### src/rtl/trig_tx_serializer.sv
// trig_tx_serializer: one 8-bit frame per BX -> 2-bit/cycle DDR stream + SOF, delayable 0..7 bits; TX_PRBS_EN adds PRBS7 payload.
// Latency 1 cycle from accept (+delay/2); frame_ready_o only at phase 3, a missing frame inserts IDLE_PATTERN.
module trig_tx_serializer #(
   parameter logic [7:0] IDLE_PATTERN = 8'h00,
   parameter int         CNT_WIDTH    = 16
) (
   input  logic                 clock,
   input  logic                 reset,
   input  logic [7:0]           frame_i,
   input  logic                 frame_valid_i,
   output logic                 frame_ready_o,
   input  logic [2:0]           delay_sel_i,
   input  logic                 prbs_en_i,
   input  logic                 cnt_reset_i,
   output logic                 d0,
   output logic                 d1,
   output logic                 sof_d0,
   output logic                 sof_d1,
   output logic [1:0]           phase_o,
   output logic [CNT_WIDTH-1:0] frames_cnt,
   output logic [CNT_WIDTH-1:0] underrun_cnt
);

   logic [1:0]           phase_q, phase_d;
   logic [7:0]           frame_q, frame_d;
   logic [2:0]           delay_q, delay_d;
   logic [15:0]          hist_q, hist_d;
   logic [15:0]          sofh_q, sofh_d;
   logic                 d0_q, d1_q, sof0_q, sof1_q, rdy_q;
   logic [CNT_WIDTH-1:0] frames_q, frames_d, under_q, under_d;
   logic                 load, accept, underrun;
   logic [7:0]           load_frame;
   logic [1:0]           pair;
   logic [3:0]           tap_lo, tap_hi;

`ifdef TX_PRBS_EN
   logic [6:0] prbs_q, prbs_d, prbs_s;
   logic [7:0] prbs_byte;

   // Bit i of the loaded byte is the i-th generated bit, so bit 0 goes out first.
   always_comb begin
      prbs_s    = prbs_q;
      prbs_byte = '0;
      for (int i = 0; i < 8; i++) begin
         prbs_byte[i] = prbs_s[6] ^ prbs_s[5];
         prbs_s       = {prbs_s[5:0], prbs_byte[i]};
      end
      prbs_d = (load && prbs_en_i) ? prbs_s : prbs_q;
   end
`else
   logic unused_prbs_en;
   assign unused_prbs_en = prbs_en_i;
`endif

   always_comb begin
      phase_d    = phase_q + 2'd1;
      load       = (phase_q == 2'd3);
      accept     = load && frame_valid_i;
      underrun   = load && !frame_valid_i;
      load_frame = frame_valid_i ? frame_i : IDLE_PATTERN;
`ifdef TX_PRBS_EN
      if (prbs_en_i) begin
         load_frame = prbs_byte;
         accept     = load;
         underrun   = 1'b0;
      end
`endif
      frame_d = load ? load_frame : frame_q;
      delay_d = load ? delay_sel_i : delay_q;

      // On a load phase_d is 0, so the new frame's bits 0/1 enter the history in the same edge.
      pair   = frame_d[{phase_d, 1'b0} +: 2];
      hist_d = {hist_q[13:0], pair[0], pair[1]};
      sofh_d = {sofh_q[13:0], load, 1'b0};

      // Index 0 is the newest (later) bit; older bits sit at higher indices.
      tap_lo = {1'b0, delay_d};
      tap_hi = tap_lo + 4'd1;

      if (cnt_reset_i)
         frames_d = '0;
      else if (accept && !(&frames_q))
         frames_d = frames_q + 1'b1;
      else
         frames_d = frames_q;

      if (cnt_reset_i)
         under_d = '0;
      else if (underrun && !(&under_q))
         under_d = under_q + 1'b1;
      else
         under_d = under_q;
   end

   always_ff @(posedge clock) begin
      if (reset) begin
         phase_q  <= 2'd0;
         frame_q  <= 8'h00;
         delay_q  <= 3'd0;
         hist_q   <= 16'h0000;
         sofh_q   <= 16'h0000;
         d0_q     <= 1'b0;
         d1_q     <= 1'b0;
         sof0_q   <= 1'b0;
         sof1_q   <= 1'b0;
         rdy_q    <= 1'b0;
         frames_q <= '0;
         under_q  <= '0;
`ifdef TX_PRBS_EN
         prbs_q   <= 7'h7F;
`endif
      end else begin
         phase_q  <= phase_d;
         frame_q  <= frame_d;
         delay_q  <= delay_d;
         hist_q   <= hist_d;
         sofh_q   <= sofh_d;
         d0_q     <= hist_d[tap_hi];
         d1_q     <= hist_d[tap_lo];
         sof0_q   <= sofh_d[tap_hi];
         sof1_q   <= sofh_d[tap_lo];
         rdy_q    <= (phase_d == 2'd3);
         frames_q <= frames_d;
         under_q  <= under_d;
`ifdef TX_PRBS_EN
         prbs_q   <= prbs_d;
`endif
      end
   end

   // The deepest tap is index 8; the top history bits are kept only for depth symmetry.
   logic unused_hist;
   assign unused_hist = ^{hist_q[15:14], sofh_q[15:14]};

   assign frame_ready_o = rdy_q;
   assign d0            = d0_q;
   assign d1            = d1_q;
   assign sof_d0        = sof0_q;
   assign sof_d1        = sof1_q;
   assign phase_o       = phase_q;
   assign frames_cnt    = frames_q;
   assign underrun_cnt  = under_q;

endmodule

### config.mk
export PLATFORM = ihp-sg13g2
export DESIGN_NAME = trig_tx_serializer
export DESIGN_NICKNAME = d
export VERILOG_FILES = /design/src/rtl/trig_tx_serializer.sv
export SDC_FILE = /design/constraint.sdc
export NUM_CORES = 1
export LEC_CHECK = 0
export BUFFER_PORTS_ARGS = -buffer_cell sg13g2_buf_2
export CELL_PAD_IN_SITES_DETAIL_PLACEMENT = 1
export CELL_PAD_IN_SITES_GLOBAL_PLACEMENT = 1
export CORE_ASPECT_RATIO = 1.1
export CORE_UTILIZATION = 40
export CTS_CLUSTER_DIAMETER = 50
export DETAILED_ROUTE_END_ITERATION = 8
export GPL_TIMING_DRIVEN = 0
export PLACE_DENSITY_LB_ADDON = 0.1
export SLEW_MARGIN = 10
export SYNTH_ARGS = -nofsm -noshare
export SYNTH_HDL_FRONTEND = slang
export SYNTH_SLANG_ARGS = --single-unit
### constraint.sdc
create_clock -name clock -period 4.03 [get_ports clock]
set_clock_uncertainty 0.1 [all_clocks]
set_input_delay 0.403 -clock clock [delete_from_list [all_inputs] [get_ports clock]]
set_output_delay 0.403 -clock clock [all_outputs]
set_load 0.02 [all_outputs]
# Word level (Yosys, flattened, before mapping)
# Cells that the tools add are included.
totals:
  regBits: 77
  in_bits: 16
  out_inout_bits: 39
  wordCells: 42
op_classes:
  add_sub_neg: 4
  magnitude_cmp: 2
  n_eq_ne: 2
  n_shift: 1
  muxes: 11
  reduce_logical: 10
op_table:
  columns: ["op", "n"]
  rows:
  - ["$add A16 B1 Y16 const B", 2]
  - ["$reduce_and A16 Y1", 2]
  - ["$mux W8", 2]
  - ["$bmux W1 S4", 2]
  - ["$shiftx A8 B4 Y2", 1]
  - ["$bmux W1 S3", 2]
  - ["$lt A3 B5 Y1 const B", 1]
  - ["$lt A4 B5 Y1 const B", 1]
  - ["$add A3 B1 Y4 const B", 1]
  - ["$eq A2 B2 Y1 const B", 2]
  - ["$logic_and A1 B1 Y1", 4]
  - ["$mux W1", 4]
  - ["$logic_not A1 Y1", 3]
  - ["$mux W3", 1]
  - ["$add A2 B1 Y2 const B", 1]
  - ["$reduce_or A2 Y1", 1]

# Longest topological paths before layout
# Gate-level depths: netlist of the first run.
logic_depth:
  word_depth: 5
  depth_mapped: 7
  mapped_depth_nobuf: 5

# Least setup slack after synthesis of the first run
# No wires, ideal clock.
synth_timing:
  path_type: "input to register"
  from: "input frame_valid_i"
  to: "register frames_q[11], in the netlist frames_cnt[11]"
  t_arrival_ns: 1.303
  setup_slack_ns: 2.505
  path_stages: 7
  path_cell_list: "buf_4 -> nand3_1 -> buf_2 -> nor4_2 -> nand4_1 -> xor2_1 -> nor2_1"
synth_via:
  elab_chain_cells: 2
synth_rtl:
  columns: ["item", "line_no", "rtl"]
  rows:
  - ["from (decl)", "10", "input logic frame_valid_i,"]
  - ["$logic_and A1 B1 Y1", "58", "accept = load && frame_valid_i;"]
  - ["$logic_and A1 B1 Y1", "82", "else if (accept && !(&frames_q))"]
  - ["to (signal assigned)", "123", "frames_q <= frames_d;"]
  - ["to (decl)", "30", "logic [CNT_WIDTH-1:0] frames_q, frames_d, under_q, under_d;"]
# Every way passes these cells.
# A chain may end at the register's enable or synchronous reset.

# Worst setup path after layout of the first run
layout_timing:
  from: "register phase_q[0], in the netlist phase_o[0]"
  to: "register d0_q, in the netlist d0"
layout_via:
  elab_chain_cells: 5
  word_cells_on_any_way: 8
  classes_between: "add/sub (2); eq/ne (1); shift (1); mux (4)"
layout_rtl:
  columns: ["item", "line_no", "rtl"]
  rows:
  - ["from (decl)", "24", "logic [1:0] phase_q, phase_d;"]
  - ["from (signal assigned)", "113", "phase_q <= phase_d;"]
  - ["$eq A2 B2 Y1", "57", "load = (phase_q == 2'd3);"]
  - ["$mux W8 / $mux W3 (equally long branches)", "68, 69", null]
  - ["$shiftx A8 B4 Y2 / $add A3 B1 Y4 (equally long branches)", "72, 78", null]
  - ["$bmux W1 S4 (*)", "118", "d0_q <= hist_d[tap_hi];"]
  - ["$mux W1 (not written as such) (*)", "118", null]
  - ["to (signal assigned)", "118", null]
  - ["to (decl)", "29", "logic d0_q, d1_q, sof0_q, sof1_q, rdy_q;"]
# Every way passes the cells marked *; elsewhere a longest branch is shown, timed or not. The select of a mux whose other input is x is not followed.

==> flow_summary_export.csv, run 1 <==
group,metric,value,unit
outcome,status,"finished, violations left",
outcome,violations,"fanout limit",
placed_design,gp_congestion,0.483,
timing,fin_ws,2.26,ns
pwr,combPwrFrac,4.4,%
drt,wire_per_inst,22.9,um
yosys,synth_simple_gate_area_share,24.1,%
yosys,yosys-top-cells-count,"dfrbpq_1 (58), nor2_1 (36), a21oi_1 (23)",
worst_setup_path,required,4.15,ns
drt,routed_via_density,5.39,
placed_design,pre_cts_slack,2.07,ns
yosys,synth-warning-count,1,
timing,max_freq,0.564,GHz
floorplanning,start_util,41.0,%
global_routing,antenna_found_initial,0,
timing,period_minus_slack,1.77,ns
yosys,synth_xor_area_share,5.04,%
floorplanning,die_w,144,um
drt,first_pass_iters,4,
timing,grt_setup_unrepaired,"no",
global_routing,grt-ovfl-total,0,
clock_network,root_buffer,"buf_4",
timing,post-route-period-util,44.0,%
drt,vias,2345,
drt,wl_metal3,4230,um
timing,worst_pin_slew,0.441,ns
yosys,ys_seq_elements,58,
hold_path,worstHoldEndpoint,"delay_q[1]",
yosys,synth_top_area_cell,"dfrbpq_1",
clock_network,post-cts-setup-buffers,0,
yosys,yosys.cell_count.top_type,"dfrbpq_1",
drt,postRouteAntennaNets,0,
timing,hold-worst-slack,0.154,ns
hold_path,holdCritPathClass,"primary input to flop",
drt,route.metal4.wl,97,um
worst_setup_path,reg2reg_depth,9,
clock_network,clk_pin_slew_worst_paths,0.03,ns
worst_setup_path,r2r_slack,2.26,ns
clock_network,cts_sinks,58,
yosys,synth_compound_area_share,6.44,%
yosys,synth_comb_area_leader,"simple AND/OR/NAND/NOR gates",
pwr,p_int,1.12,mW
worst_setup_path,endpoint_kind,"flop",
yosys,synth_area_leaders,"dfrbpq_1 (55%), nor2_1 (5.0%), a21oi_1 (4.0%), mux4_1 (3.7%), xnor2_1 (3.4%)",
timing,drv_fanout,1,
floorplanning,die_area,22200,um2
layout,drive_above_1_share,17.5,%
pwr,p_leak,368,nW
clock_network,insertion_delay,0.33,ns
yosys,syn_area_per_cell,17.9,um2
placed_design,hpwlAfterDp,7810,um
job,maxCapViolations,0,
floorplanning,fp.coreArea,12700,um2
global_routing,grt_first_pass_wirelength,16100,um
timing,tns,0,ns
worst_setup_path,crit_arrival,1.89,ns
timing,slew_violations,0,
worst_setup_path,r2r-end,"d0",
pwr,swShare,15.6,%
clock_network,ctsResizeCount,0,
global_routing,grt_max_degree,17,
yosys,yosys_most_used_dff,"dfrbpq_1",
clock_network,cts_buffer_depth,2,
floorplanning,nWellTaps,0,
timing,setup_viol,0,
drt,wl_metal2,5610,um
layout,final_net_count,447,
worst_setup_path,reg2reg_from,"phase_o[0]",
yosys,ys_seq_area_share,54.8,%
timing,slew_headroom,82.4,%
floorplanning,io-pin-count,55,
yosys,yosysTopAreaCellShare,54.8,%
layout,area_growth,27.1,%
pwr,power_density,201,nW/um2
worst_setup_path,startpoint_type,"flop",
clock_network,h-tree-depth,4,
yosys,yosysUniqueCellTypes,31,
yosys,syn_inst,290,
placed_design,place.port_buffers,53,
clock_network,cts_tree,"done",
global_routing,grt_pass1_vias,2492,
global_routing,globalRouteTotalUtil,6.50,%
floorplanning,rows,31,
yosys,synth_mux_area_share,5.77,%
pwr,vdd_drop_max,0.00203,V
clock_network,numCtsBuffers,17,
timing,final_hold_viol_count,0,
layout,antenna_cells,0,
clock_network,ctsHoldBuffers,0,
yosys,netlist_area,5190,um2
pwr,p_sw,206,uW
hold_path,holdCritStartpoint,"reset",
drt,wl,9940,um
floorplanning,die_y,154,um
worst_setup_path,worstPathMaxFanout,8,
drt,drc,0,
hold_path,holdPathStages,2,
pwr,p_seq_share,59.7,%
drt,first_iter_violations,101,
worst_setup_path,path_class,"flop to flop",
pwr,clockPowerShare,35.9,%
-- final cells by class --
| class | instances | area [um2] |
|---|---|---|
| Fill cell | 858 | 6060 |
| Sequential cell | 58 | 2840 |
| Buffer | 14 | 125 |
| Tie cell | 58 | 421 |
| Inverter | 12 | 65.3 |
| Clock buffer | 17 | 392 |
| Timing Repair Buffer | 65 | 568 |
| Multi-Input combinational cell | 205 | 2150 |
| Clock inverter | 6 | 32.7 |
-- cells in the final DEF (no fill, tap or decap) --
master / instances
nand4_1: 7
and3_1: 3
or2_1: 2
a221oi_1: 2
mux2_1: 6
xnor2_1: 12
a22oi_1: 1
xor2_1: 6
dfrbpq_1: 58
buf_2: 54
or4_1: 2
buf_1: 22
a21oi_1: 23
tiehi: 58
nand3_1: 17
or2_2: 1
mux4_1: 5
nor2b_1: 8
nor4_1: 5
nor2_1: 36
a21o_1: 1
nand3b_1: 1
and2_1: 11
nor4_2: 1
nand2b_1: 4
inv_1: 18
buf_4: 4
and4_1: 3
o21ai_1: 8
nor3_1: 18
nand2_1: 22
buf_8: 16
-- worst max-delay path, cell delays in order, from the launching register on --
cell and delay [ns]:
dfrbpq_1 0.18, buf_4 0.09, buf_1 0.21, nand2_1 0.17
mux2_1 0.17, buf_1 0.09, buf_1 0.22, mux4_1 0.29
a22oi_1 0.10, inv_1 0.04
-- through the flow --
step	area [um2]	utilization [%]	instances	power (mW)
after floorplan	5600	-	347	0.836
after global placement	6080	48.0	400	0.852
after detailed placement	6170	48.7	412	0.856
after CTS	6590	52.1	435	1.34
after global routing	6590	52.1	435	1.37
final	6590	52.1	435	1.32
-- per-layer routing --
layer	share of wire, %	track usage [%]	vias to the layer above
Metal2	56	16.8	1043
Metal5	0	0	-
Metal3	43	9.89	19
Metal1	-	-	1283
Metal4	0.98	0	0
-- power groups by stage --
stage	sequential [mW]	clock, mW	combinational, mW
final	0.791	0.475	0.0578
after global routing	0.790	0.517	0.0649
after global placement	0.798	0	0.0541
after floorplan	0.800	0	0.0360
after CTS	0.790	0.488	0.0584
after detailed placement	0.798	0	0.0580
-- logic make-up (layout without fill, tap and decap cells) --
family / after synthesis / in the layout
simple gates: 141 / 141
other cells: 1 / 58
mux: 11 / 11
xor+xnor: 18 / 18
buf+inv: 26 / 114
compound gates: 35 / 35
flops: 58 / 58
-- worst max-delay path by stage --
stage	start	cells after the start	end	slack (ns)
6_report	phase_o[0]	9	d0	2.26
2_1_floorplan	frame_valid_i	7	frames_cnt[11]	2.50
4_1_cts	phase_o[0]	9	d0	2.24
3_5_place_dp	frame_valid_i	10	frames_cnt[11]	2.07
3_3_place_gp	frame_valid_i	8	frames_cnt[11]	2.25
5_1_grt	phase_o[0]	9	d0	2.08
-- registers in the layout (all words and copies together), names as in the netlist --
register and count:
phase_o 2, underrun_cnt 16, d1 1, frames_cnt 16, hist_q 7, frame_ready_o 1, sofh_q 3, sof_d0 1
sof_d1 1, d0 1, delay_q 3, frame_q 6
Note: power is estimated with default switching activity, not from simulation.
==> run 2, diff against run 1 <==
clock period = 1.8 ns   (was 4.03 ns; I/O delays follow)
==> run 2 against run 1 <==
Against the previous run: the flow still finishes with violations (fanout limit); cell count grew 1.6%; worst setup slack got worse by 2.1 ns; wire length is 0.82% higher; non-clock buffer count is 7 higher; worst hold slack got worse by 0.15 ns; global-route usage hardly changed; final area up 1.9%; core utilization rose by 0.97 points; register-to-register slack lost 2.1 ns; critical endpoint is now frames_cnt[11].
==> flow_summary_export.csv, run 2 (synthesis gave the netlist of run 1 again) <==
group,metric,value,unit
global_routing,globalRouteTotalUtil,6.52,%
clock_network,insertion_delay,0.33,ns
pwr,swShare,15.6,%
global_routing,grt_max_degree,17,
hold_path,worstHoldEndpoint,"underrun_cnt[3]",
pwr,vdd_drop_max,0.00465,V
clock_network,cts_sinks,58,
drt,wl_metal3,4250,um
timing,worst_pin_slew,0.442,ns
drt,wire_per_inst,22.7,um
worst_setup_path,r2r-end,"frames_cnt[11]",
layout,fin_util,53.1,%
floorplanning,die_y,154,um
global_routing,grt-ovfl-total,0,
drt,first_pass_iters,4,
drt,route.metal4.wl,67,um
timing,post-route-period-util,90.3,%
timing,setup_viol,0,
pwr,power_density,443,nW/um2
hold_path,holdPathStages,4,
worst_setup_path,crit_slowest_cell,"dfrbpq_1",
layout,final_net_count,454,
worst_setup_path,crit_path_frequent_cell,"buf_2",
worst_setup_path,required,1.91,ns
placed_design,gp_congestion,0.483,
clock_network,post-cts-setup-buffers,0,
floorplanning,nWellTaps,0,
timing,grt_setup_unrepaired,"no",
layout,register_area,2840,um2
pwr,p_int,2.51,mW
placed_design,place.port_buffers,53,
job,maxCapViolations,0,
floorplanning,fp.coreArea,12700,um2
worst_setup_path,path_cells,"buf_4, buf_1, nand3_1, buf_2, nor4_2, buf_2, nand4_1, xor2_1, nor2_1",
timing,tns,0,ns
global_routing,grt_pass1_vias,2512,
clock_network,cts_tree,"done",
layout,antenna_cells,0,
drt,wl,10000,um
timing,slew_headroom,82.4,%
worst_setup_path,endpoint_kind,"flop",
layout,multi_input_area,2150,um2
clock_network,root_buffer,"buf_4",
layout,area_growth,29.5,%
worst_setup_path,path_class,"flop to flop",
layout,drive_above_1_share,18.1,%
timing,period_minus_slack,1.63,ns
worst_setup_path,crit_arrival,1.73,ns
drt,postRouteAntennaNets,0,
worst_setup_path,reg2reg_from,"phase_o[1]",
floorplanning,die_area,22200,um2
drt,vias,2360,
pwr,p_sw,464,uW
layout,final_cell_area,6720,um2
timing,drv_fanout,1,
clock_network,clk_pin_slew_worst_paths,0.03,ns
pwr,clockPowerShare,35.8,%
global_routing,grt_first_pass_wirelength,16200,um
pwr,p_leak,362,nW
floorplanning,io-pin-count,55,
floorplanning,rows,31,
timing,max_freq,0.615,GHz
clock_network,numCtsBuffers,17,
worst_setup_path,r2r_slack,0.17,ns
drt,drc,0,
outcome,status,"finished, violations left",
worst_setup_path,cpPeakStageDelay,0.18,ns
floorplanning,start_util,41.0,%
outcome,violations,"fanout limit",
worst_setup_path,crit_family,"buffers and inverters",
floorplanning,die_w,144,um
worst_setup_path,startpoint_type,"flop",
timing,slew_violations,0,
clock_network,cts_buffer_depth,2,
layout,fill_cells,855,
drt,routed_via_density,5.34,
drt,first_iter_violations,101,
placed_design,placed_area,6170,um2
worst_setup_path,worstPathMaxFanout,8,
pwr,p_seq_share,59.5,%
pwr,combPwrFrac,4.7,%
layout,final_cell_mix,"dfrbpq_1 (58), tiehi (58), buf_2 (57), nor2_1 (36), a21oi_1 (23)",
drt,wl_metal2,5710,um
global_routing,antenna_found_initial,0,
worst_setup_path,reg2reg_depth,9,
hold_path,holdCritPathClass,"primary input to flop",
timing,final_hold_viol_count,0,
worst_setup_path,critPathBufInv,4,
clock_network,h-tree-depth,4,
hold_path,holdCritStartpoint,"cnt_reset_i",
placed_design,hpwlAfterDp,7810,um
[run 2: layer usage]
layer,up-vias,global-route usage (%),part of all wire [%]
Metal2,1051,16.9,57
Metal5,-,0,0
Metal1,1295,-,-
Metal3,14,9.89,42
Metal4,0,0,0.67
[run 2: per-stage QoR]
step           cells  setup slack (ns)  total power, mW  hold WS, ns
4_1_cts          442            0.0116             3.00      0.00129
3_5_place_dp     412            0.0406             1.92        0.182
2_1_floorplan    347             0.399             1.87        0.145
3_3_place_gp     400             0.226             1.91        0.179
6_report         442             0.174             2.97      0.00726
5_1_grt          442            0.0242             3.08       0.0147
[run 2: layout make-up]
cell class | count | share of cell area, %
flip-flops and latches | 58 | 42.3
multi-input cells | 205 | 32.0
repair buffers | 72 | 10.2
tie cells | 58 | 6.27
clock buffers | 17 | 5.84
plain buffers | 14 | 1.86
inverters | 12 | 0.973
clock inverters | 6 | 0.486
[run 2: how the worst max path moves through the flow]
stage,from,end,slack [ns],cells past startpoint
floorplan,phase_o[0],underrun_cnt[11],0.40,7
global placement,frames_cnt[0],frames_cnt[11],0.23,5
detailed placement,phase_o[0],d0,0.04,9
CTS,phase_o[0],d0,0.01,9
global route,phase_o[1],frames_cnt[11],0.02,9
finish,phase_o[1],frames_cnt[11],0.17,9
[run 2: what timing repair did]
action                                 CTS  global route
hold buffers                             7             0
endpoints found under the hold margin    7             0
gates resized for setup                  0             4
setup endpoints to repair                0             8
[run 2: power groups by stage]
stage	combinational [mW]	clock, mW	sequential, mW
2_1_floorplan	0.0805	0	1.79
3_3_place_gp	0.121	0	1.79
3_5_place_dp	0.130	0	1.79
4_1_cts	0.140	1.09	1.77
5_1_grt	0.156	1.16	1.77
6_report	0.140	1.06	1.77
[run 2: tightest hold or removal path: cells and delay by family]
kind                   cells  cell delay, ns
AOI/OAI and AO/OA          2            0.09
and+or+nand+nor            1            0.08
buffers and inverters      1            0.06
==> run 3, diff against run 2 <==
CELL_PAD_IN_SITES_DETAIL_PLACEMENT = 0   (was 1)
CORE_UTILIZATION = 44   (was 40)
==> run 3 against run 2 <==
Against the previous run: the run still ends with fanout limit unresolved; via count down 0.64%; fmax shrank 0.97%; power shrank 0.53%; non-clock buffer count unchanged; core utilization rose by 6.2 points; sequential share of layout area barely moved; clock power hardly changed; combinational power about the same; highest routed layer unchanged.
==> flow_summary_export.csv, run 3 (synthesis gave the netlist of run 1 again) <==
group,metric,value,unit
placed_design,gp_congestion,0.482,
placed_design,place.port_buffers,53,
drt,first_pass_iters,4,
drt,drc,0,
clock_network,root_buffer,"buf_4",
placed_design,hpwlAfterDp,7250,um
layout,drive_above_1_share,17.6,%
timing,post-route-period-util,91.2,%
worst_setup_path,path_class,"flop to flop",
pwr,vdd_drop_max,0.00653,V
worst_setup_path,crit_path_frequent_cell,"buf_2",
timing,drv_fanout,1,
clock_network,numCtsBuffers,17,
hold_path,holdCritPathClass,"primary input to flop",
worst_setup_path,cpPeakStageDelay,0.21,ns
pwr,power_density,441,nW/um2
worst_setup_path,startpoint_type,"flop",
hold_path,worstHoldEndpoint,"underrun_cnt[3]",
global_routing,grt_first_pass_wirelength,15500,um
worst_setup_path,reg2reg_from,"phase_o[0]",
floorplanning,io-pin-count,55,
outcome,status,"finished, violations left",
floorplanning,rows,29,
clock_network,clk_pin_slew_worst_paths,0.03,ns
floorplanning,start_util,45.8,%
layout,final_net_count,454,
clock_network,cts_sinks,58,
global_routing,antenna_found_initial,0,
worst_setup_path,crit_slowest_cell,"buf_1",
timing,slew_headroom,83.2,%
job,maxCapViolations,0,
drt,vias,2345,
pwr,p_leak,316,nW
worst_setup_path,crit_start,"phase_o[0]",
worst_setup_path,reg2reg_depth,9,
drt,first_iter_violations,127,
drt,wire_per_inst,21.1,um
timing,setup_viol,0,
timing,tns,0,ns
worst_setup_path,required,1.90,ns
timing,grt_setup_unrepaired,"no",
timing,max_freq,0.609,GHz
worst_setup_path,critPathBufInv,4,
floorplanning,die_y,149,um
floorplanning,die_area,20600,um2
layout,antenna_cells,0,
drt,wl,9340,um
global_routing,grt-ovfl-total,0,
layout,area_growth,29.4,%
worst_setup_path,r2r_slack,0.16,ns
layout,register_area,2840,um2
worst_setup_path,cp.depth,9,
clock_network,cts_tree,"done",
outcome,violations,"fanout limit",
timing,slew_violations,0,
worst_setup_path,endpoint_kind,"flop",
layout,final_cell_mix,"dfrbpq_1 (58), tiehi (58), buf_2 (56), nor2_1 (36), a21oi_1 (23)",
hold_path,holdCritStartpoint,"cnt_reset_i",
worst_setup_path,crit_arrival,1.75,ns
timing,period_minus_slack,1.64,ns
floorplanning,nWellTaps,0,
global_routing,grt_max_degree,17,
floorplanning,fp.coreArea,11300,um2
global_routing,globalRouteTotalUtil,6.81,%
clock_network,insertion_delay,0.33,ns
timing,final_hold_viol_count,0,
clock_network,cts_buffer_depth,2,
drt,routed_via_density,5.31,
layout,fill_cells,625,
floorplanning,die_w,139,um
worst_setup_path,r2r-end,"frames_cnt[11]",
global_routing,grt_pass1_vias,2514,
hold_path,holdPathStages,4,
clock_network,h-tree-depth,4,
worst_setup_path,worstPathMaxFanout,8,
drt,postRouteAntennaNets,0,
worst_setup_path,path_cells,"buf_4, buf_1, nand3_1, buf_2, nor4_2, buf_2, nand4_1, xor2_1, nor2_1",
clock_network,post-cts-setup-buffers,0,
timing,worst_pin_slew,0.422,ns
worst_setup_path,crit_family,"buffers and inverters",
timing,hold-worst-slack,0.0235,ns
layout,multi_input_area,2150,um2
[run 3: changes by cell type in the layout (fill, tap and decap cells not counted)]
cell	change
buf_1	+1
nand2_1	+1
nand2_2	-1
buf_2	-1
[run 3: per-stage QoR]
step | area [um2] | setup slack (ns) | utilization, % | cells | power [mW]
6_report | 6710 | 0.158 | 59.3 | 442 | 2.96
5_1_grt | 6710 | 0.0119 | 59.3 | 442 | 3.07
4_1_cts | 6710 | 0.0915 | 59.3 | 442 | 2.99
3_5_place_dp | 6170 | 0.0826 | 54.5 | 412 | 1.91
3_3_place_gp | 6080 | 0.219 | 53.7 | 400 | 1.91
2_1_floorplan | 5600 | 0.399 | - | 347 | 1.87
[run 3: cell type report]
cell class,instances,share of cell area (%)
flip-flops and latches,58,42.3
plain buffers,14,1.87
repair buffers,72,10.2
tie cells,58,6.27
clock buffers,17,5.84
clock inverters,6,0.487
inverters,12,0.973
multi-input cells,205,32.0
[run 3: layer usage]
layer   wire length [um]  track usage, %  up-vias
Metal5                 0               0        -
Metal4                94               0        0
Metal3              4090            10.5       23
Metal2              5160            17.7     1023
Metal1                 -               -     1299
[run 3: tightest hold or removal path, delay by kind of cell]
kind / cells / cell delay (ns)
AO/OA/AOI/OAI: 2 / 0.09
buffers and inverters: 1 / 0.06
AND/OR/NAND/NOR: 1 / 0.09
[run 3: where the power goes]
| group | internal (mW) | switching, mW | total [mW] |
|---|---|---|---|
| Clock | 0.677 | 0.372 | 1.05 |
| Combinational | 0.0651 | 0.0723 | 0.137 |
| Sequential | 1.76 | 0.00503 | 1.77 |
| Total | 2.51 | 0.450 | 2.96 |
[run 3: how the worst max path moves through the flow]
stage	slack, ns	endpoint
final	0.16	frames_cnt[11]
after global routing	0.01	frames_cnt[11]
after CTS	0.09	d0
after detailed placement	0.08	frames_cnt[11]
after global placement	0.22	frames_cnt[11]
after floorplan	0.40	underrun_cnt[11]
[run 3: timing repair]
item | in CTS | in global routing
setup endpoints to repair | 0 | 3
hold buffers | 7 | 0
gates resized for setup | 0 | 2
endpoints found under the hold margin | 7 | 0
